This design was run with modified .lib files in place of the original ASAP7 PDK's. Gate delays, capacitances and power were changed (see the excerpt below), so these are not the results of the original ASAP7. The PDK's .lef, .gds and wire RC files are unchanged.

$ cat src/rtl/mpsoc_spram_axi4_master_if.sv
// AXI4 bundle used by mpsoc_spram_axi4_master.
// The master modport drives AW/W/AR and the B/R ready signals.
interface mpsoc_spram_axi4_master_if #(
  parameter int ID_WIDTH   = 10,
  parameter int ADDR_WIDTH = 64,
  parameter int DATA_WIDTH = 64,
  parameter int STRB_WIDTH = 8,
  parameter int USER_WIDTH = 10
) ();
  logic                  aw_valid;
  logic                  aw_ready;
  logic [ID_WIDTH-1:0]   aw_id;
  logic [ADDR_WIDTH-1:0] aw_addr;
  logic [7:0]            aw_len;
  logic [2:0]            aw_size;
  logic [1:0]            aw_burst;
  logic                  aw_lock;
  logic [3:0]            aw_cache;
  logic [2:0]            aw_prot;
  logic [3:0]            aw_qos;
  logic [3:0]            aw_region;
  logic [USER_WIDTH-1:0] aw_user;

  logic                  w_valid;
  logic                  w_ready;
  logic [DATA_WIDTH-1:0] w_data;
  logic [STRB_WIDTH-1:0] w_strb;
  logic                  w_last;
  logic [USER_WIDTH-1:0] w_user;

  logic                  b_valid;
  logic                  b_ready;
  logic [ID_WIDTH-1:0]   b_id;
  logic [1:0]            b_resp;
  logic [USER_WIDTH-1:0] b_user;

  logic                  ar_valid;
  logic                  ar_ready;
  logic [ID_WIDTH-1:0]   ar_id;
  logic [ADDR_WIDTH-1:0] ar_addr;
  logic [7:0]            ar_len;
  logic [2:0]            ar_size;
  logic [1:0]            ar_burst;
  logic                  ar_lock;
  logic [3:0]            ar_cache;
  logic [2:0]            ar_prot;
  logic [3:0]            ar_qos;
  logic [3:0]            ar_region;
  logic [USER_WIDTH-1:0] ar_user;

  logic                  r_valid;
  logic                  r_ready;
  logic [ID_WIDTH-1:0]   r_id;
  logic [DATA_WIDTH-1:0] r_data;
  logic [1:0]            r_resp;
  logic                  r_last;
  logic [USER_WIDTH-1:0] r_user;

  modport master (
    output aw_valid, aw_id, aw_addr, aw_len, aw_size, aw_burst,
    output aw_lock, aw_cache, aw_prot, aw_qos, aw_region, aw_user,
    input  aw_ready,
    output w_valid, w_data, w_strb, w_last, w_user,
    input  w_ready,
    input  b_valid, b_id, b_resp, b_user,
    output b_ready,
    output ar_valid, ar_id, ar_addr, ar_len, ar_size, ar_burst,
    output ar_lock, ar_cache, ar_prot, ar_qos, ar_region, ar_user,
    input  ar_ready,
    input  r_valid, r_id, r_data, r_resp, r_last, r_user,
    output r_ready
  );

  modport slave (
    input  aw_valid, aw_id, aw_addr, aw_len, aw_size, aw_burst,
    input  aw_lock, aw_cache, aw_prot, aw_qos, aw_region, aw_user,
    output aw_ready,
    input  w_valid, w_data, w_strb, w_last, w_user,
    output w_ready,
    output b_valid, b_id, b_resp, b_user,
    input  b_ready,
    input  ar_valid, ar_id, ar_addr, ar_len, ar_size, ar_burst,
    input  ar_lock, ar_cache, ar_prot, ar_qos, ar_region, ar_user,
    output ar_ready,
    output r_valid, r_id, r_data, r_resp, r_last, r_user,
    input  r_ready
  );
endinterface

$ cat src/rtl/mpsoc_spram_axi4_master.sv
// Native req/gnt/rvalid port to single-beat AXI4 master.
// One transaction in flight; response returns as a one-cycle rvalid pulse.
module mpsoc_spram_axi4_master #(
  parameter int AXI_ID_WIDTH   = 10,
  parameter int AXI_ADDR_WIDTH = 64,
  parameter int AXI_DATA_WIDTH = 64,
  parameter int AXI_STRB_WIDTH = 8,
  parameter int AXI_USER_WIDTH = 10,
  parameter int MASTER_ID      = 0
) (
  input  logic                      clk_i,
  input  logic                      rst_ni,
  input  logic                      req_i,
  input  logic                      we_i,
  input  logic [AXI_ADDR_WIDTH-1:0] addr_i,
  input  logic [AXI_STRB_WIDTH-1:0] be_i,
  input  logic [AXI_DATA_WIDTH-1:0] data_i,
  output logic                      gnt_o,
  output logic                      rvalid_o,
  output logic [AXI_DATA_WIDTH-1:0] rdata_o,
  output logic                      err_o,
  mpsoc_spram_axi4_master_if.master axi
);

  localparam logic [2:0] SIZE = 3'($clog2(AXI_STRB_WIDTH));
  localparam logic [AXI_ID_WIDTH-1:0] ID = AXI_ID_WIDTH'(MASTER_ID);

  typedef enum logic [2:0] {
    IDLE,
    WR,
    WAIT_B,
    AR,
    WAIT_R
  } state_t;

  state_t state;
  state_t state_n;

  logic [AXI_ADDR_WIDTH-1:0] addr_q;
  logic [AXI_STRB_WIDTH-1:0] be_q;
  logic [AXI_DATA_WIDTH-1:0] data_q;
  logic [AXI_DATA_WIDTH-1:0] rdata_q;
  logic aw_done;
  logic aw_done_n;
  logic w_done;
  logic w_done_n;
  logic rvalid_q;
  logic err_q;

  logic gnt;
  logic aw_valid;
  logic w_valid;
  logic b_ready;
  logic ar_valid;
  logic r_ready;
  logic done;
  logic err_n;
  logic cap;

  always_comb begin
    state_n   = state;
    aw_done_n = aw_done;
    w_done_n  = w_done;
    gnt       = 1'b0;
    aw_valid  = 1'b0;
    w_valid   = 1'b0;
    b_ready   = 1'b0;
    ar_valid  = 1'b0;
    r_ready   = 1'b0;
    done      = 1'b0;
    err_n     = 1'b0;
    cap       = 1'b0;
    unique case (state)
      IDLE: begin
        gnt       = req_i;
        aw_done_n = 1'b0;
        w_done_n  = 1'b0;
        if (req_i) begin
          state_n = we_i ? WR : AR;
        end
      end
      WR: begin
        aw_valid = !aw_done;
        w_valid  = !w_done;
        if (aw_valid && axi.aw_ready) begin
          aw_done_n = 1'b1;
        end
        if (w_valid && axi.w_ready) begin
          w_done_n = 1'b1;
        end
        // B is only accepted once both AW and W have gone out
        if (aw_done_n && w_done_n) begin
          state_n = WAIT_B;
        end
      end
      WAIT_B: begin
        b_ready = 1'b1;
        if (axi.b_valid) begin
          state_n = IDLE;
          done    = 1'b1;
          err_n   = axi.b_resp[1];
        end
      end
      AR: begin
        ar_valid = 1'b1;
        if (axi.ar_ready) begin
          state_n = WAIT_R;
        end
      end
      WAIT_R: begin
        r_ready = 1'b1;
        if (axi.r_valid) begin
          state_n = IDLE;
          done    = 1'b1;
          err_n   = axi.r_resp[1];
          cap     = 1'b1;
        end
      end
      default: begin
        state_n = IDLE;
      end
    endcase
  end

  always_ff @(posedge clk_i or negedge rst_ni) begin
    if (!rst_ni) begin
      state <= IDLE;
    end else begin
      state <= state_n;
    end
  end

  always_ff @(posedge clk_i or negedge rst_ni) begin
    if (!rst_ni) begin
      aw_done <= 1'b0;
      w_done  <= 1'b0;
    end else begin
      aw_done <= aw_done_n;
      w_done  <= w_done_n;
    end
  end

  always_ff @(posedge clk_i or negedge rst_ni) begin
    if (!rst_ni) begin
      addr_q <= '0;
      be_q   <= '0;
      data_q <= '0;
    end else if (gnt) begin
      addr_q <= addr_i;
      be_q   <= be_i;
      data_q <= data_i;
    end
  end

  always_ff @(posedge clk_i or negedge rst_ni) begin
    if (!rst_ni) begin
      rvalid_q <= 1'b0;
      err_q    <= 1'b0;
      rdata_q  <= '0;
    end else begin
      rvalid_q <= done;
      err_q    <= err_n;
      if (cap) begin
        rdata_q <= axi.r_data;
      end
    end
  end

  assign gnt_o    = gnt;
  assign rvalid_o = rvalid_q;
  assign err_o    = err_q;
  assign rdata_o  = rdata_q;

  assign axi.aw_valid  = aw_valid;
  assign axi.aw_id     = ID;
  assign axi.aw_addr   = addr_q;
  assign axi.aw_len    = 8'd0;
  assign axi.aw_size   = SIZE;
  assign axi.aw_burst  = 2'b01;
  assign axi.aw_lock   = 1'b0;
  assign axi.aw_cache  = 4'b0010;
  assign axi.aw_prot   = 3'b000;
  assign axi.aw_qos    = 4'd0;
  assign axi.aw_region = 4'd0;
  assign axi.aw_user   = '0;

  assign axi.w_valid = w_valid;
  assign axi.w_data  = data_q;
  assign axi.w_strb  = be_q;
  assign axi.w_last  = 1'b1;
  assign axi.w_user  = '0;

  assign axi.b_ready = b_ready;

  assign axi.ar_valid  = ar_valid;
  assign axi.ar_id     = ID;
  assign axi.ar_addr   = addr_q;
  assign axi.ar_len    = 8'd0;
  assign axi.ar_size   = SIZE;
  assign axi.ar_burst  = 2'b01;
  assign axi.ar_lock   = 1'b0;
  assign axi.ar_cache  = 4'b0010;
  assign axi.ar_prot   = 3'b000;
  assign axi.ar_qos    = 4'd0;
  assign axi.ar_region = 4'd0;
  assign axi.ar_user   = '0;

  assign axi.r_ready = r_ready;

  logic unused;
  assign unused = ^{axi.b_id, axi.b_user, axi.b_resp[0],
                    axi.r_id, axi.r_user, axi.r_resp[0],
                    axi.r_last};

endmodule

$ cat src/flat_wrapper.sv
// flat-port wrapper written by rule: the top's interface ports become plain ports
module mpsoc_spram_axi4_master_flat 
#(
  parameter int AXI_ID_WIDTH   = 10,
  parameter int AXI_ADDR_WIDTH = 64,
  parameter int AXI_DATA_WIDTH = 64,
  parameter int AXI_STRB_WIDTH = 8,
  parameter int AXI_USER_WIDTH = 10,
  parameter int MASTER_ID      = 0
)
  (clk_i, rst_ni, req_i, we_i, addr_i, be_i, data_i, gnt_o, rvalid_o, rdata_o, err_o, axi_aw_valid, axi_aw_id, axi_aw_addr, axi_aw_len, axi_aw_size, axi_aw_burst, axi_aw_lock, axi_aw_cache, axi_aw_prot, axi_aw_qos, axi_aw_region, axi_aw_user, axi_aw_ready, axi_w_valid, axi_w_data, axi_w_strb, axi_w_last, axi_w_user, axi_w_ready, axi_b_valid, axi_b_id, axi_b_resp, axi_b_user, axi_b_ready, axi_ar_valid, axi_ar_id, axi_ar_addr, axi_ar_len, axi_ar_size, axi_ar_burst, axi_ar_lock, axi_ar_cache, axi_ar_prot, axi_ar_qos, axi_ar_region, axi_ar_user, axi_ar_ready, axi_r_valid, axi_r_id, axi_r_data, axi_r_resp, axi_r_last, axi_r_user, axi_r_ready);
  mpsoc_spram_axi4_master_if #(.ID_WIDTH(10), .ADDR_WIDTH(64), .DATA_WIDTH(64), .STRB_WIDTH(8), .USER_WIDTH(10)) axi_i ();
  input  logic clk_i;
  input  logic rst_ni;
  input  logic req_i;
  input  logic we_i;
  input  logic [AXI_ADDR_WIDTH-1:0] addr_i;
  input  logic [AXI_STRB_WIDTH-1:0] be_i;
  input  logic [AXI_DATA_WIDTH-1:0] data_i;
  output logic gnt_o;
  output logic rvalid_o;
  output logic [AXI_DATA_WIDTH-1:0] rdata_o;
  output logic err_o;
  output wire logic [$bits(axi_i.aw_valid)-1:0] axi_aw_valid;
  output wire logic [$bits(axi_i.aw_id)-1:0] axi_aw_id;
  output wire logic [$bits(axi_i.aw_addr)-1:0] axi_aw_addr;
  output wire logic [$bits(axi_i.aw_len)-1:0] axi_aw_len;
  output wire logic [$bits(axi_i.aw_size)-1:0] axi_aw_size;
  output wire logic [$bits(axi_i.aw_burst)-1:0] axi_aw_burst;
  output wire logic [$bits(axi_i.aw_lock)-1:0] axi_aw_lock;
  output wire logic [$bits(axi_i.aw_cache)-1:0] axi_aw_cache;
  output wire logic [$bits(axi_i.aw_prot)-1:0] axi_aw_prot;
  output wire logic [$bits(axi_i.aw_qos)-1:0] axi_aw_qos;
  output wire logic [$bits(axi_i.aw_region)-1:0] axi_aw_region;
  output wire logic [$bits(axi_i.aw_user)-1:0] axi_aw_user;
  input wire logic [$bits(axi_i.aw_ready)-1:0] axi_aw_ready;
  output wire logic [$bits(axi_i.w_valid)-1:0] axi_w_valid;
  output wire logic [$bits(axi_i.w_data)-1:0] axi_w_data;
  output wire logic [$bits(axi_i.w_strb)-1:0] axi_w_strb;
  output wire logic [$bits(axi_i.w_last)-1:0] axi_w_last;
  output wire logic [$bits(axi_i.w_user)-1:0] axi_w_user;
  input wire logic [$bits(axi_i.w_ready)-1:0] axi_w_ready;
  input wire logic [$bits(axi_i.b_valid)-1:0] axi_b_valid;
  input wire logic [$bits(axi_i.b_id)-1:0] axi_b_id;
  input wire logic [$bits(axi_i.b_resp)-1:0] axi_b_resp;
  input wire logic [$bits(axi_i.b_user)-1:0] axi_b_user;
  output wire logic [$bits(axi_i.b_ready)-1:0] axi_b_ready;
  output wire logic [$bits(axi_i.ar_valid)-1:0] axi_ar_valid;
  output wire logic [$bits(axi_i.ar_id)-1:0] axi_ar_id;
  output wire logic [$bits(axi_i.ar_addr)-1:0] axi_ar_addr;
  output wire logic [$bits(axi_i.ar_len)-1:0] axi_ar_len;
  output wire logic [$bits(axi_i.ar_size)-1:0] axi_ar_size;
  output wire logic [$bits(axi_i.ar_burst)-1:0] axi_ar_burst;
  output wire logic [$bits(axi_i.ar_lock)-1:0] axi_ar_lock;
  output wire logic [$bits(axi_i.ar_cache)-1:0] axi_ar_cache;
  output wire logic [$bits(axi_i.ar_prot)-1:0] axi_ar_prot;
  output wire logic [$bits(axi_i.ar_qos)-1:0] axi_ar_qos;
  output wire logic [$bits(axi_i.ar_region)-1:0] axi_ar_region;
  output wire logic [$bits(axi_i.ar_user)-1:0] axi_ar_user;
  input wire logic [$bits(axi_i.ar_ready)-1:0] axi_ar_ready;
  input wire logic [$bits(axi_i.r_valid)-1:0] axi_r_valid;
  input wire logic [$bits(axi_i.r_id)-1:0] axi_r_id;
  input wire logic [$bits(axi_i.r_data)-1:0] axi_r_data;
  input wire logic [$bits(axi_i.r_resp)-1:0] axi_r_resp;
  input wire logic [$bits(axi_i.r_last)-1:0] axi_r_last;
  input wire logic [$bits(axi_i.r_user)-1:0] axi_r_user;
  output wire logic [$bits(axi_i.r_ready)-1:0] axi_r_ready;
  assign axi_aw_valid = axi_i.aw_valid;
  assign axi_aw_id = axi_i.aw_id;
  assign axi_aw_addr = axi_i.aw_addr;
  assign axi_aw_len = axi_i.aw_len;
  assign axi_aw_size = axi_i.aw_size;
  assign axi_aw_burst = axi_i.aw_burst;
  assign axi_aw_lock = axi_i.aw_lock;
  assign axi_aw_cache = axi_i.aw_cache;
  assign axi_aw_prot = axi_i.aw_prot;
  assign axi_aw_qos = axi_i.aw_qos;
  assign axi_aw_region = axi_i.aw_region;
  assign axi_aw_user = axi_i.aw_user;
  assign axi_i.aw_ready = axi_aw_ready;
  assign axi_w_valid = axi_i.w_valid;
  assign axi_w_data = axi_i.w_data;
  assign axi_w_strb = axi_i.w_strb;
  assign axi_w_last = axi_i.w_last;
  assign axi_w_user = axi_i.w_user;
  assign axi_i.w_ready = axi_w_ready;
  assign axi_i.b_valid = axi_b_valid;
  assign axi_i.b_id = axi_b_id;
  assign axi_i.b_resp = axi_b_resp;
  assign axi_i.b_user = axi_b_user;
  assign axi_b_ready = axi_i.b_ready;
  assign axi_ar_valid = axi_i.ar_valid;
  assign axi_ar_id = axi_i.ar_id;
  assign axi_ar_addr = axi_i.ar_addr;
  assign axi_ar_len = axi_i.ar_len;
  assign axi_ar_size = axi_i.ar_size;
  assign axi_ar_burst = axi_i.ar_burst;
  assign axi_ar_lock = axi_i.ar_lock;
  assign axi_ar_cache = axi_i.ar_cache;
  assign axi_ar_prot = axi_i.ar_prot;
  assign axi_ar_qos = axi_i.ar_qos;
  assign axi_ar_region = axi_i.ar_region;
  assign axi_ar_user = axi_i.ar_user;
  assign axi_i.ar_ready = axi_ar_ready;
  assign axi_i.r_valid = axi_r_valid;
  assign axi_i.r_id = axi_r_id;
  assign axi_i.r_data = axi_r_data;
  assign axi_i.r_resp = axi_r_resp;
  assign axi_i.r_last = axi_r_last;
  assign axi_i.r_user = axi_r_user;
  assign axi_r_ready = axi_i.r_ready;
  mpsoc_spram_axi4_master #(.AXI_ID_WIDTH(AXI_ID_WIDTH), .AXI_ADDR_WIDTH(AXI_ADDR_WIDTH), .AXI_DATA_WIDTH(AXI_DATA_WIDTH), .AXI_STRB_WIDTH(AXI_STRB_WIDTH), .AXI_USER_WIDTH(AXI_USER_WIDTH), .MASTER_ID(MASTER_ID)) u_core (.clk_i(clk_i), .rst_ni(rst_ni), .req_i(req_i), .we_i(we_i), .addr_i(addr_i), .be_i(be_i), .data_i(data_i), .gnt_o(gnt_o), .rvalid_o(rvalid_o), .rdata_o(rdata_o), .err_o(err_o), .axi(axi_i));
endmodule
$ cat config.mk
export PLATFORM = asap7
export DESIGN_NAME = mpsoc_spram_axi4_master_flat
export DESIGN_NICKNAME = d
export VERILOG_FILES = /design/src/rtl/mpsoc_spram_axi4_master_if.sv /design/src/rtl/mpsoc_spram_axi4_master.sv /design/src/flat_wrapper.sv
export SDC_FILE = /design/constraint.sdc
export NUM_CORES = 1
export LEC_CHECK = 0
export BC_NLDM_LIB_FILES = /design/modified/asap7sc7p5t_AO_RVT_FF_nldm_211120.lib /design/modified/asap7sc7p5t_INVBUF_RVT_FF_nldm_220122.lib /design/modified/asap7sc7p5t_OA_RVT_FF_nldm_211120.lib /design/modified/asap7sc7p5t_SIMPLE_RVT_FF_nldm_211120.lib /design/modified/asap7sc7p5t_SEQ_RVT_FF_nldm_220123.lib
export BUFFER_PORTS_ARGS = -buffer_cell BUFx2_ASAP7_75t_R
export CAP_MARGIN = 30
export CORE_AREA = 1.5 1.5 20 20.2
export CORNER = BC
export DETAILED_ROUTE_END_ITERATION = 10
export DIE_AREA = 0 0 21.5 21.7
export GPL_TIMING_DRIVEN = 0
export HOLD_SLACK_MARGIN = 5.0
export PLACE_DENSITY_LB_ADDON = 0.08
export SLEW_MARGIN = 15
export SYNTH_ARGS = -nofsm -noshare
export SYNTH_HDL_FRONTEND = slang
export SYNTH_SLANG_ARGS = --single-unit
$ cat constraint.sdc
# times in ps, capacitances in fF
create_clock -name clk_i -period 220 [get_ports clk_i]
set_clock_uncertainty 15 [all_clocks]
set_input_delay 33 -clock clk_i [delete_from_list [all_inputs] [get_ports clk_i]]
set_output_delay 33 -clock clk_i [all_outputs]
set_load 1 [all_outputs]
$ cat asap7_excerpts/config.mk
# From asap7/config.mk (excerpt)
# The design's config.mk overrides what is set with ?=.
export DONT_USE_CELLS          = *x1p*_ASAP7* *xp*_ASAP7*
export DONT_USE_CELLS          += SDF* ICG*
export IO_PLACER_H             ?= M4
export IO_PLACER_V             ?= M5
export PLACE_DENSITY ?= 0.60
export MIN_ROUTING_LAYER       ?= M2
export MIN_CLK_ROUTING_LAYER   ?= M4
export MAX_ROUTING_LAYER       ?= M7
$ cat asap7_excerpts/tech.lef
# From asap7/lef/asap7_tech_1x_201209.lef (excerpt)
LAYER M2
  TYPE ROUTING ;
  DIRECTION HORIZONTAL ;
  WIDTH 0.018 ;
  PITCH 0.045 0.036 ;
END M2
LAYER M3
  TYPE ROUTING ;
  DIRECTION VERTICAL ;
  PITCH 0.036 ;
  WIDTH 0.018 ;
END M3
LAYER M4
  TYPE ROUTING ;
  DIRECTION HORIZONTAL ;
  PITCH 0.048 ;
  WIDTH 0.024 ;
END M4
LAYER M5
  TYPE ROUTING ;
  DIRECTION VERTICAL ;
  PITCH 0.048 ;
  WIDTH 0.024 ;
END M5
LAYER M6
  TYPE ROUTING ;
  DIRECTION HORIZONTAL ;
  PITCH 0.064 ;
  WIDTH 0.032 ;
END M6
LAYER M7
  TYPE ROUTING ;
  DIRECTION VERTICAL ;
  PITCH 0.064 ;
  WIDTH 0.032 ;
  TYPE ROUTING ;
  DIRECTION VERTICAL ;
END M7
# From asap7/lef/asap7sc7p5t_28_R_1x_220121a.lef (excerpt)
SITE asap7sc7p5t
  CLASS CORE ;
  SIZE 0.054 BY 0.270 ;
END asap7sc7p5t
$ cat asap7_excerpts/setRC.tcl
# From asap7/setRC.tcl (excerpt)
# Resistance in kohm and capacitance in fF, per um of wire. Final timing uses extracted values instead.
set_layer_rc -layer M2 -resistance 4.62311E-02 -capacitance 1.84542E-01
set_layer_rc -layer M3 -resistance 3.63251E-02 -capacitance 1.53955E-01
set_layer_rc -layer M4 -resistance 2.03083E-02 -capacitance 1.89434E-01
set_layer_rc -layer M5 -resistance 1.93005E-02 -capacitance 1.71593E-01
set_layer_rc -layer M6 -resistance 1.18619E-02 -capacitance 1.76146E-01
set_layer_rc -layer M7 -resistance 1.25311E-02 -capacitance 1.47030E-01
set_wire_rc -signal -resistance 3.23151E-02 -capacitance 1.73323E-01
set_wire_rc -clock -resistance 5.13971E-02 -capacitance 1.44549E-01
$ cat asap7_excerpts/modified/cells.lib
/* modified .lib: these are not the original PDK's values */
/* An excerpt, not the whole library; the values are the modified ones that the flow read. Cells:
   for some kinds of gate, the type with the most instances after synthesis. It also covers part of
   the worst setup path after synthesis. Some of that path's arcs have their delay table, with only
   the index points near the path's slews and loads. Of an arc's conditions, only those that set its
   delay on the path are kept. The other tables are samples, cut to their first index points. Units
   and nominal conditions, the same in each file, are given once. Other cells, attributes and tables
   are omitted. */
/* /design/modified/asap7sc7p5t_AO_RVT_FF_nldm_211120.lib (modified) */
library (asap7sc7p5t_AO_RVT_FF_nldm_211120) {
  delay_model : table_lookup;
  capacitive_load_unit (1,ff);
  leakage_power_unit : "1pW";
  time_unit : "1ps";
  voltage_unit : "1V";
  input_threshold_pct_fall : 50;
  input_threshold_pct_rise : 50;
  nom_voltage : 0.77;
  output_threshold_pct_fall : 50;
  output_threshold_pct_rise : 50;
  slew_lower_threshold_pct_fall : 10;
  slew_lower_threshold_pct_rise : 10;
  slew_upper_threshold_pct_fall : 90;
  slew_upper_threshold_pct_rise : 90;
  lu_table_template (delay_template_7x7_x1) {
    variable_1 : input_net_transition;
    variable_2 : total_output_net_capacitance;
  }
  power_lut_template (power_template_7x7_x1) {
    variable_1 : input_transition_time;
    variable_2 : total_output_net_capacitance;
  }
  cell (AO21x2_ASAP7_75t_R) {
    area : 0.10206;
    leakage_power () {
      value : 47.1696;
    }
    pin (Y) {
      direction : output;
      function : "(A1 * A2) + (B)";
      timing () {
        related_pin : "B";
        timing_sense : positive_unate;
        timing_type : combinational;
        when : "(!A1 * A2)";
        cell_rise (delay_template_7x7_x1) {
          index_1 ("5, 10");
          index_2 ("1.44, 2.88");
          values ( \
            "14.5417, 17.3253", \
            "16.4772, 19.2586" \
          );
        }
      }
      internal_power () {
        related_pin : "B";
        when : "(!A1 * !A2)";
        rise_power (power_template_7x7_x1) {
          index_1 ("5, 10, 20");
          index_2 ("1.44, 2.88, 5.76");
          values ( \
            "0.236497, 0.248338, 0.260826", \
            "0.224516, 0.233618, 0.24782", \
            "0.226407, 0.229453, 0.244353" \
          );
        }
      }
    }
    pin (A1) {
      direction : input;
      capacitance : 0.687795;
    }
    pin (A2) {
      direction : input;
      capacitance : 0.705469;
    }
    pin (B) {
      direction : input;
      capacitance : 0.70575;
    }
  }
}
/* /design/modified/asap7sc7p5t_INVBUF_RVT_FF_nldm_220122.lib (modified) */
library (asap7sc7p5t_INVBUF_RVT_FF_nldm_211120) {
  lu_table_template (delay_template_7x7_x1) {
    variable_1 : input_net_transition;
    variable_2 : total_output_net_capacitance;
  }
  power_lut_template (power_template_7x7_x1) {
    variable_1 : input_transition_time;
    variable_2 : total_output_net_capacitance;
  }
  cell (BUFx12f_ASAP7_75t_R) {
    area : 0.26244;
    pin (Y) {
      direction : output;
      function : "A";
      timing () {
        related_pin : "A";
        timing_sense : positive_unate;
        timing_type : combinational;
        cell_fall (delay_template_7x7_x1) {
          index_1 ("10, 20, 40, 80, 160");
          index_2 ("5.76, 11.52, 23.04");
          values ( \
            "14.1319, 15.9151, 18.9105", \
            "17.202, 18.9989, 22.0121", \
            "21.6488, 23.5378, 26.6508", \
            "27.914, 29.9117, 33.1985", \
            "36.7067, 38.9096, 42.4324" \
          );
        }
      }
    }
    pin (A) {
      direction : input;
      capacitance : 2.47166;
    }
  }
  cell (BUFx2_ASAP7_75t_R) {
    area : 0.0729;
    leakage_power () {
      value : 49.5778;
    }
    pin (Y) {
      direction : output;
      function : "A";
      internal_power () {
        related_pin : "A";
        rise_power (power_template_7x7_x1) {
          index_1 ("5, 10, 20");
          index_2 ("1.44, 2.88, 5.76");
          values ( \
            "0.153209, 0.160201, 0.167621", \
            "0.148623, 0.154711, 0.161775", \
            "0.144729, 0.148983, 0.152767" \
          );
        }
      }
    }
    pin (A) {
      direction : input;
      capacitance : 0.54819;
    }
  }
  cell (INVx1_ASAP7_75t_R) {
    area : 0.04374;
    leakage_power () {
      value : 22.5052;
    }
    pin (Y) {
      direction : output;
      function : "!A";
      timing () {
        related_pin : "A";
        timing_sense : negative_unate;
        timing_type : combinational;
        cell_rise (delay_template_7x7_x1) {
          index_1 ("5, 10, 20");
          index_2 ("0.72, 1.44, 2.88");
          values ( \
            "5.0451, 6.96343, 10.7198", \
            "6.48081, 8.59696, 12.3364", \
            "8.51261, 11.3235, 15.7528" \
          );
        }
      }
    }
    pin (A) {
      direction : input;
      capacitance : 0.683716;
    }
  }
}
/* /design/modified/asap7sc7p5t_OA_RVT_FF_nldm_211120.lib (modified) */
library (asap7sc7p5t_OA_RVT_FF_nldm_211120) {
  lu_table_template (delay_template_7x7_x1) {
    variable_1 : input_net_transition;
    variable_2 : total_output_net_capacitance;
  }
  cell (OA21x2_ASAP7_75t_R) {
    area : 0.10206;
    leakage_power () {
      value : 48.5411;
    }
    pin (Y) {
      direction : output;
      function : "(A1 * B) + (A2 * B)";
      timing () {
        related_pin : "A1";
        timing_sense : positive_unate;
        timing_type : combinational;
        cell_rise (delay_template_7x7_x1) {
          index_1 ("5, 10, 20");
          index_2 ("1.44, 2.88");
          values ( \
            "12.3085, 14.3", \
            "13.4586, 15.4506", \
            "15.6636, 17.6351" \
          );
        }
      }
    }
    pin (A1) {
      direction : input;
      capacitance : 0.908985;
    }
    pin (A2) {
      direction : input;
      capacitance : 0.95328;
    }
    pin (B) {
      direction : input;
      capacitance : 0.935392;
    }
  }
}
/* /design/modified/asap7sc7p5t_SIMPLE_RVT_FF_nldm_211120.lib (modified) */
library (asap7sc7p5t_SIMPLE_RVT_FF_nldm_250407) {
  lu_table_template (delay_template_7x7) {
    variable_1 : input_net_transition;
    variable_2 : total_output_net_capacitance;
  }
  cell (AND2x2_ASAP7_75t_R) {
    area : 0.08748;
    cell_leakage_power : 44.7809;
    leakage_power () {
      value : 44.7809;
    }
    pin (Y) {
      direction : output;
      function : "(A * B)";
      timing () {
        related_pin : "A";
        timing_sense : positive_unate;
        timing_type : combinational;
        cell_rise (delay_template_7x7) {
          index_1 ("5, 10, 20");
          index_2 ("1.44, 2.88, 5.76");
          values ( \
            "14.0734, 16.4832, 20.6401", \
            "15.0128, 17.4203, 21.5717", \
            "16.6892, 19.1095, 23.2732" \
          );
        }
      }
    }
    pin (A) {
      direction : input;
      capacitance : 0.718219;
    }
    pin (B) {
      direction : input;
      capacitance : 0.732804;
    }
  }
  cell (NAND2x2_ASAP7_75t_R) {
    area : 0.1458;
    cell_leakage_power : 116.838;
    leakage_power () {
      value : 116.838;
    }
    pin (Y) {
      direction : output;
      function : "(!A) + (!B)";
      timing () {
        related_pin : "B";
        timing_sense : negative_unate;
        timing_type : combinational;
        cell_rise (delay_template_7x7) {
          index_1 ("5, 10");
          index_2 ("2.88, 5.76");
          values ( \
            "9.28674, 13.6764", \
            "11.0461, 15.4567" \
          );
        }
      }
    }
    pin (A) {
      direction : input;
      capacitance : 2.68684;
    }
    pin (B) {
      direction : input;
      capacitance : 2.84385;
    }
  }
  cell (NOR2x1_ASAP7_75t_R) {
    area : 0.08748;
    cell_leakage_power : 24.3126;
    leakage_power () {
      value : 24.3126;
    }
    pin (Y) {
      direction : output;
      function : "(!A * !B)";
      timing () {
        related_pin : "B";
        timing_sense : negative_unate;
        timing_type : combinational;
        cell_rise (delay_template_7x7) {
          index_1 ("10, 20, 40");
          index_2 ("0.72, 1.44");
          values ( \
            "6.24814, 8.01558", \
            "7.75094, 10.1171", \
            "9.76429, 12.8399" \
          );
        }
      }
    }
    pin (A) {
      direction : input;
      capacitance : 1.52522;
    }
    pin (B) {
      direction : input;
      capacitance : 1.54587;
    }
  }
  cell (NOR2x2_ASAP7_75t_R) {
    area : 0.1458;
    pin (Y) {
      direction : output;
      function : "(!A * !B)";
      timing () {
        related_pin : "A";
        timing_sense : negative_unate;
        timing_type : combinational;
        cell_fall (delay_template_7x7) {
          index_1 ("20, 40");
          index_2 ("2.88, 5.76");
          values ( \
            "11.067, 14.3547", \
            "14.2872, 18.5531" \
          );
        }
      }
    }
    pin (A) {
      direction : input;
      capacitance : 2.95163;
    }
    pin (B) {
      direction : input;
      capacitance : 3.11721;
    }
  }
  cell (OR4x1_ASAP7_75t_R) {
    area : 0.10206;
    cell_leakage_power : 40.9741;
    leakage_power () {
      value : 40.9741;
    }
    pin (Y) {
      direction : output;
      function : "(A) + (B) + (C) + (D)";
      timing () {
        related_pin : "A";
        timing_sense : positive_unate;
        timing_type : combinational;
        cell_rise (delay_template_7x7) {
          index_1 ("5, 10");
          index_2 ("0.72, 1.44");
          values ( \
            "8.35735, 10.0829", \
            "9.55147, 11.2791" \
          );
        }
      }
    }
    pin (A) {
      direction : input;
      capacitance : 0.768608;
    }
    pin (B) {
      direction : input;
      capacitance : 0.717965;
    }
    pin (C) {
      direction : input;
      capacitance : 0.716431;
    }
    pin (D) {
      direction : input;
      capacitance : 0.737618;
    }
  }
  cell (TIEHIx1_ASAP7_75t_R) {
    area : 0.04374;
    cell_leakage_power : 0.492962;
    leakage_power () {
      value : 0.492962;
    }
    pin (H) {
      direction : output;
      function : "1";
    }
  }
}
/* /design/modified/asap7sc7p5t_SEQ_RVT_FF_nldm_220123.lib (modified) */
library (asap7sc7p5t_SEQ_RVT_FF_nldm_220123) {
  lu_table_template (delay_template_7x7) {
    variable_1 : input_net_transition;
    variable_2 : total_output_net_capacitance;
  }
  power_lut_template (passive_power_template_7x1) {
    variable_1 : input_transition_time;
  }
  cell (DFFASRHQNx1_ASAP7_75t_R) {
    area : 0.37908;
    leakage_power () {
      value : 101.056;
    }
    pin (QN) {
      direction : output;
      function : "IQN";
      timing () {
        related_pin : "CLK";
        timing_sense : non_unate;
        timing_type : rising_edge;
        cell_fall (delay_template_7x7) {
          index_1 ("5, 10, 20");
          index_2 ("2.88, 5.76");
          values ( \
            "60.7836, 73.3069", \
            "62.7829, 75.3024", \
            "66.4288, 78.949" \
          );
        }
      }
    }
    pin (CLK) {
      direction : input;
      capacitance : 0.508184;
      internal_power () {
        when : "(!D * !RESETN * !SETN * !QN)";
        rise_power (passive_power_template_7x1) {
          index_1 ("5, 10, 20");
          values ( \
            "0.244185, 0.240652, 0.23723" \
          );
        }
      }
    }
    pin (D) {
      direction : input;
      capacitance : 0.629663;
    }
    pin (RESETN) {
      direction : input;
      capacitance : 0.810938;
    }
    pin (SETN) {
      direction : input;
      capacitance : 1.1761;
    }
    ff (IQN,IQNN) {
      clear : "!SETN";
      clocked_on : "CLK";
      next_state : "!D";
      preset : "!RESETN";
    }
  }
}
# results with the modified .lib
; ---- The excerpt's cells in the synthesized netlist
[synth_cell_usage]
columns = lib_cell, count, area_um2
row1 = INVx1, 211, 9.229
row2 = DFFASRHQNx1, 207, 78.470
row3 = AO21x2, 180, 18.371
row4 = BUFx2, 175, 12.758
row5 = NOR2x1, 136, 11.897
row6 = AND2x2, 64, 5.599
row7 = BUFx12f, 21, 5.511
row8 = OA21x2, 3, 0.306
row9 = NAND2x2, 2, 0.292
row10 = OR4x1, 2, 0.204
row11 = NOR2x2, 1, 0.146
row12 = TIEHIx1, 1, 0.044
row13 = types not in the excerpt (16), 66, 6.955
row14 = total, 1069, 149.780

; ---- Cell delays on the worst setup path before layout
; OpenSTA, ideal clock, no wires.
[synth_launch]
kind = reg-to-reg
launch_clk_at_ps = 0.0
[synth_arcs]
columns = lib_cell, pins, edge_in_out, input_transition_ps, output_load_fF, arc_delay_ps
row1 = DFFASRHQNx1, CLK -> QN, rise -> fall, 0.0, 3.79, 62.7
row2 = BUFx12f, A -> Y, fall -> fall, 40.5, 9.77, 23.0
row3 = NAND2x2, B -> Y, fall -> rise, 9.8, 4.68, 13.7
row4 = NOR2x2, A -> Y, rise -> fall, 30.1, 4.99, 15.5
row5 = BUFx6f, A -> Y, fall -> fall, 18.2, 16.08, 22.6
row6 = BUFx12f, A -> Y, fall -> fall, 17.6, 15.43, 19.3
row7 = NOR2x1, B -> Y, fall -> rise, 11.7, 0.70, 6.5
row8 = AO21x2, B -> Y, rise -> rise, 9.5, 0.63, 14.7
[synth_capture]
arrival_time_ps = 178.0
t_required_ps = 185.8
setup_slack_ps = 7.8

# results with the modified .lib
==> metrics.csv <==
metric,value,unit
worstPathRequired,172,ps
n_fill_cell,1088,
headroom_to_the_max_slew_limit,25.6,%
number_of_sinks_on_the_clock_net,207,
cpMaxStageDelayCell,DFFASRHQNx1_ASAP7_75t_R,
p_leak,0.0903,uW
fmax,3.86,GHz
placement_rows,68,
fin_crit_sh,118,%
multi_input_area,43.6,um2
synth_area_per_cell,0.140,um2
timing.critical_path.max_delay_family,flip-flops,
utilization,86.6,%
path_buf_inv,3,
worstPathMaxFanout,2,
area_growth,96.0,%
tightestPinTransition,238,ps
route.detailed.drc,0,
finalMaxSlewViolations,0,
gp_congestion,0.589,
max_cap_viol_count,0,
rrSetupSlack,-32,ps
layout_common_cells,"1503 x BUFx2_ASAP7_75t_R, 216 x TIEHIx1_ASAP7_75t_R, 211 x INVx1_ASAP7_75t_R, 207 x DFFASRHQNx1_ASAP7_75t_R, 180 x AO21x2_ASAP7_75t_R",
power_per_cell_area,28400,nW/um2
number_of_h_tree_levels,1,
synth_cell_type_count,28,
yosys_register_bits,207,
routed-via-count,17800,
avgRoutedWirePerCell,2.17,um
routedLengthm2,1810,um
rr_worst_depth,10,
start_util,44.2,%
grtUsageTotal,11.9,%
nets,3130,
grt_start_max_net_pins,77,
final_layout_size_suffix_gt1_share,70.3,%
postRouteAntennaNets,0,
critical_path.endpoint_type,output port,
die_area,467,um2
synthCells,1069,
sequential_to_total_area_share_from_yosys_stat,52.4,%
die_h,21.7,um
cts_root_buf,BUFx4_ASAP7_75t_R,
wire_length_of_the_first_global_routing_pass,7170,um
postRouteWirelength,6580,um
ys.warnings.count,1,
final_cells,3028,
m4_routed_wl,957,um
ff_latch_area,78.5,um2
most_common_cell_after_layout_fill_and_taps_aside,BUFx2_ASAP7_75t_R,
dp_slack,-7.74,ps
cts_max_path_buffers,3,
placed_cell_area,203,um2
placed_cells,2003,
setup_violations,213,
timing.setup.critical_path_class,reg -> out,
layout_min_cycle_time,259,ps
drt_pre_antenna_iters,4,
timing.final.hold_violations,0,
diodes,0,
worst-path-stages,5,
worst_ep_arrival_time,211,ps
insertion_delay,74,ps
critical_path.cell_chain,BUFx12 -> NAND2x2 -> NOR2x2 -> BUFx12f -> BUFx6f,
core,339,um2
worstHoldPathType,in -> async,
wl_m3,3420,um
grt_pass1_vias,13400,
buffer_ports.inserted,482,
peakVddDrop,8.95,mV
cts_tree,built,
critical-path-max-stage-delay,60,ps
ios,635,
first_iter_violations,230,
floorplan.die.width,21.5,um
cts_inserted_buffers,26,
cts.clk_slew.worst_paths,13,ps
failed_checks,setup timing,
cp-start-kind,register,
post-route-worst-setup-slack,-38.8,ps
hpwlAfterDp,3520,um
stdcell_area,294,um2
rsz_0062_raised_after_global_routing,true,
grt.overflow.total,0,
syn-cell-area,150,um2
run_status,"finished, violations left",
via_per_inst,5.86,
stage by stage:
step	power [uW]	hold WS (ps)	TNS (ps)
final	8350	6.70	-4163
after global routing	8580	4.55	-5499
after CTS	7470	-42.1	-1701
after detailed placement	6140	27.1	-408
after global placement	6110	33.4	-17803
after floorplan	4970	-3.97	0
final timing paths:
kind	startpoint	endpoint
max in group asynchronous	rst_ni	u_core.axi.w_data[16]$_DFFE_PN0P_
worst min-delay path	rst_ni	u_core.axi.ar_addr[26]$_DFFE_PN0P_
min in group clk_i	data_i[7]	u_core.axi.w_data[7]$_DFFE_PN0P_
worst max register to register	u_core.state[1]$_DFFE_PN0P_	u_core.axi.w_data[4]$_DFFE_PN0P_
worst max-delay path	u_core.state[1]$_DFFE_PN0P_	gnt_o
worst min register to register	u_core.rdata_o[18]$_DFFE_PN0P_	u_core.rdata_o[18]$_DFFE_PN0P_
final cells by class:
class	instances	area share (%)
clock inverter	1	0.0199
sequential	207	26.7
timing repair buffer	1534	41.3
buffer	151	5.87
tie	316	4.71
multi-input combinational	427	14.8
inverter	213	3.19
clock buffer	43	1.99
tap	136	1.35
flip-flops by register name, summed over array words and instances, names as in the netlist:
name	cells
u_core.state	3
u_core.rvalid_o	1
u_core.w_done	1
u_core.aw_done	1
u_core.rdata_o	64
u_core.axi.ar_addr	64
u_core.err_o	1
u_core.axi.w_data	64
u_core.axi.w_strb	8
power breakdown:
part / total [uW] / internal, uW / switching (uW)
logic: 5230 / 2820 / 2410
registers: 2160 / 1660 / 500
clock network: 955 / 434 / 520
layer usage:
layer	global-route usage [%]	part of all wire (%)
M7	0	0
M6	0	0
M5	5.15	6.0
M4	5.63	15
M3	24.2	52
M2	23.4	28
Yosys cell counts (all sizes together):
| cell type | number | area (um2) |
|---|---|---|
| AOI21 | 1 | 0.117 |
| NAND2 | 2 | 0.292 |
| AND2 | 65 | 5.74 |
| AND3 | 6 | 0.642 |
| OA21 | 3 | 0.306 |
| BUF | 220 | 21.1 |
| TIEHI | 1 | 0.0437 |
| AO21 | 200 | 20.1 |
| OR4 | 2 | 0.204 |
| OA211 | 1 | 0.117 |
| AND4 | 2 | 0.204 |
| NOR2 | 137 | 12.0 |
| OR2 | 2 | 0.175 |
| TIELO | 1 | 0.0437 |
| INV | 213 | 9.35 |
| DFFASRHQN | 207 | 78.5 |
| AO32 | 4 | 0.467 |
| OAI21 | 1 | 0.117 |
| AOI221 | 1 | 0.204 |
worst min-delay path, cell delays in order:
cell                 delay [ps]
BUFx2_ASAP7_75t_R            10
BUFx2_ASAP7_75t_R            12
BUFx2_ASAP7_75t_R            12
BUFx5_ASAP7_75t_R            15
BUFx2_ASAP7_75t_R            17
BUFx16f_ASAP7_75t_R          21
cell families after synthesis:
group / after synthesis / synth area share [%]
DFF: 207 / 52.4
buffers and inverters: 433 / 20.3
AOI/OAI and AO/OA: 211 / 14.3
other: 2 / 0.0584
and+or+nand+nor: 216 / 12.9
repair_timing:
item,CTS,global route
pin swaps,3,55
gates resized for setup,25,190
setup buffers,77,28
gates cloned,2,32
hold buffers,422,491
hold endpoints to repair,350,206
setup endpoints to repair,242,248
Power figures use the tool's default switching activity.
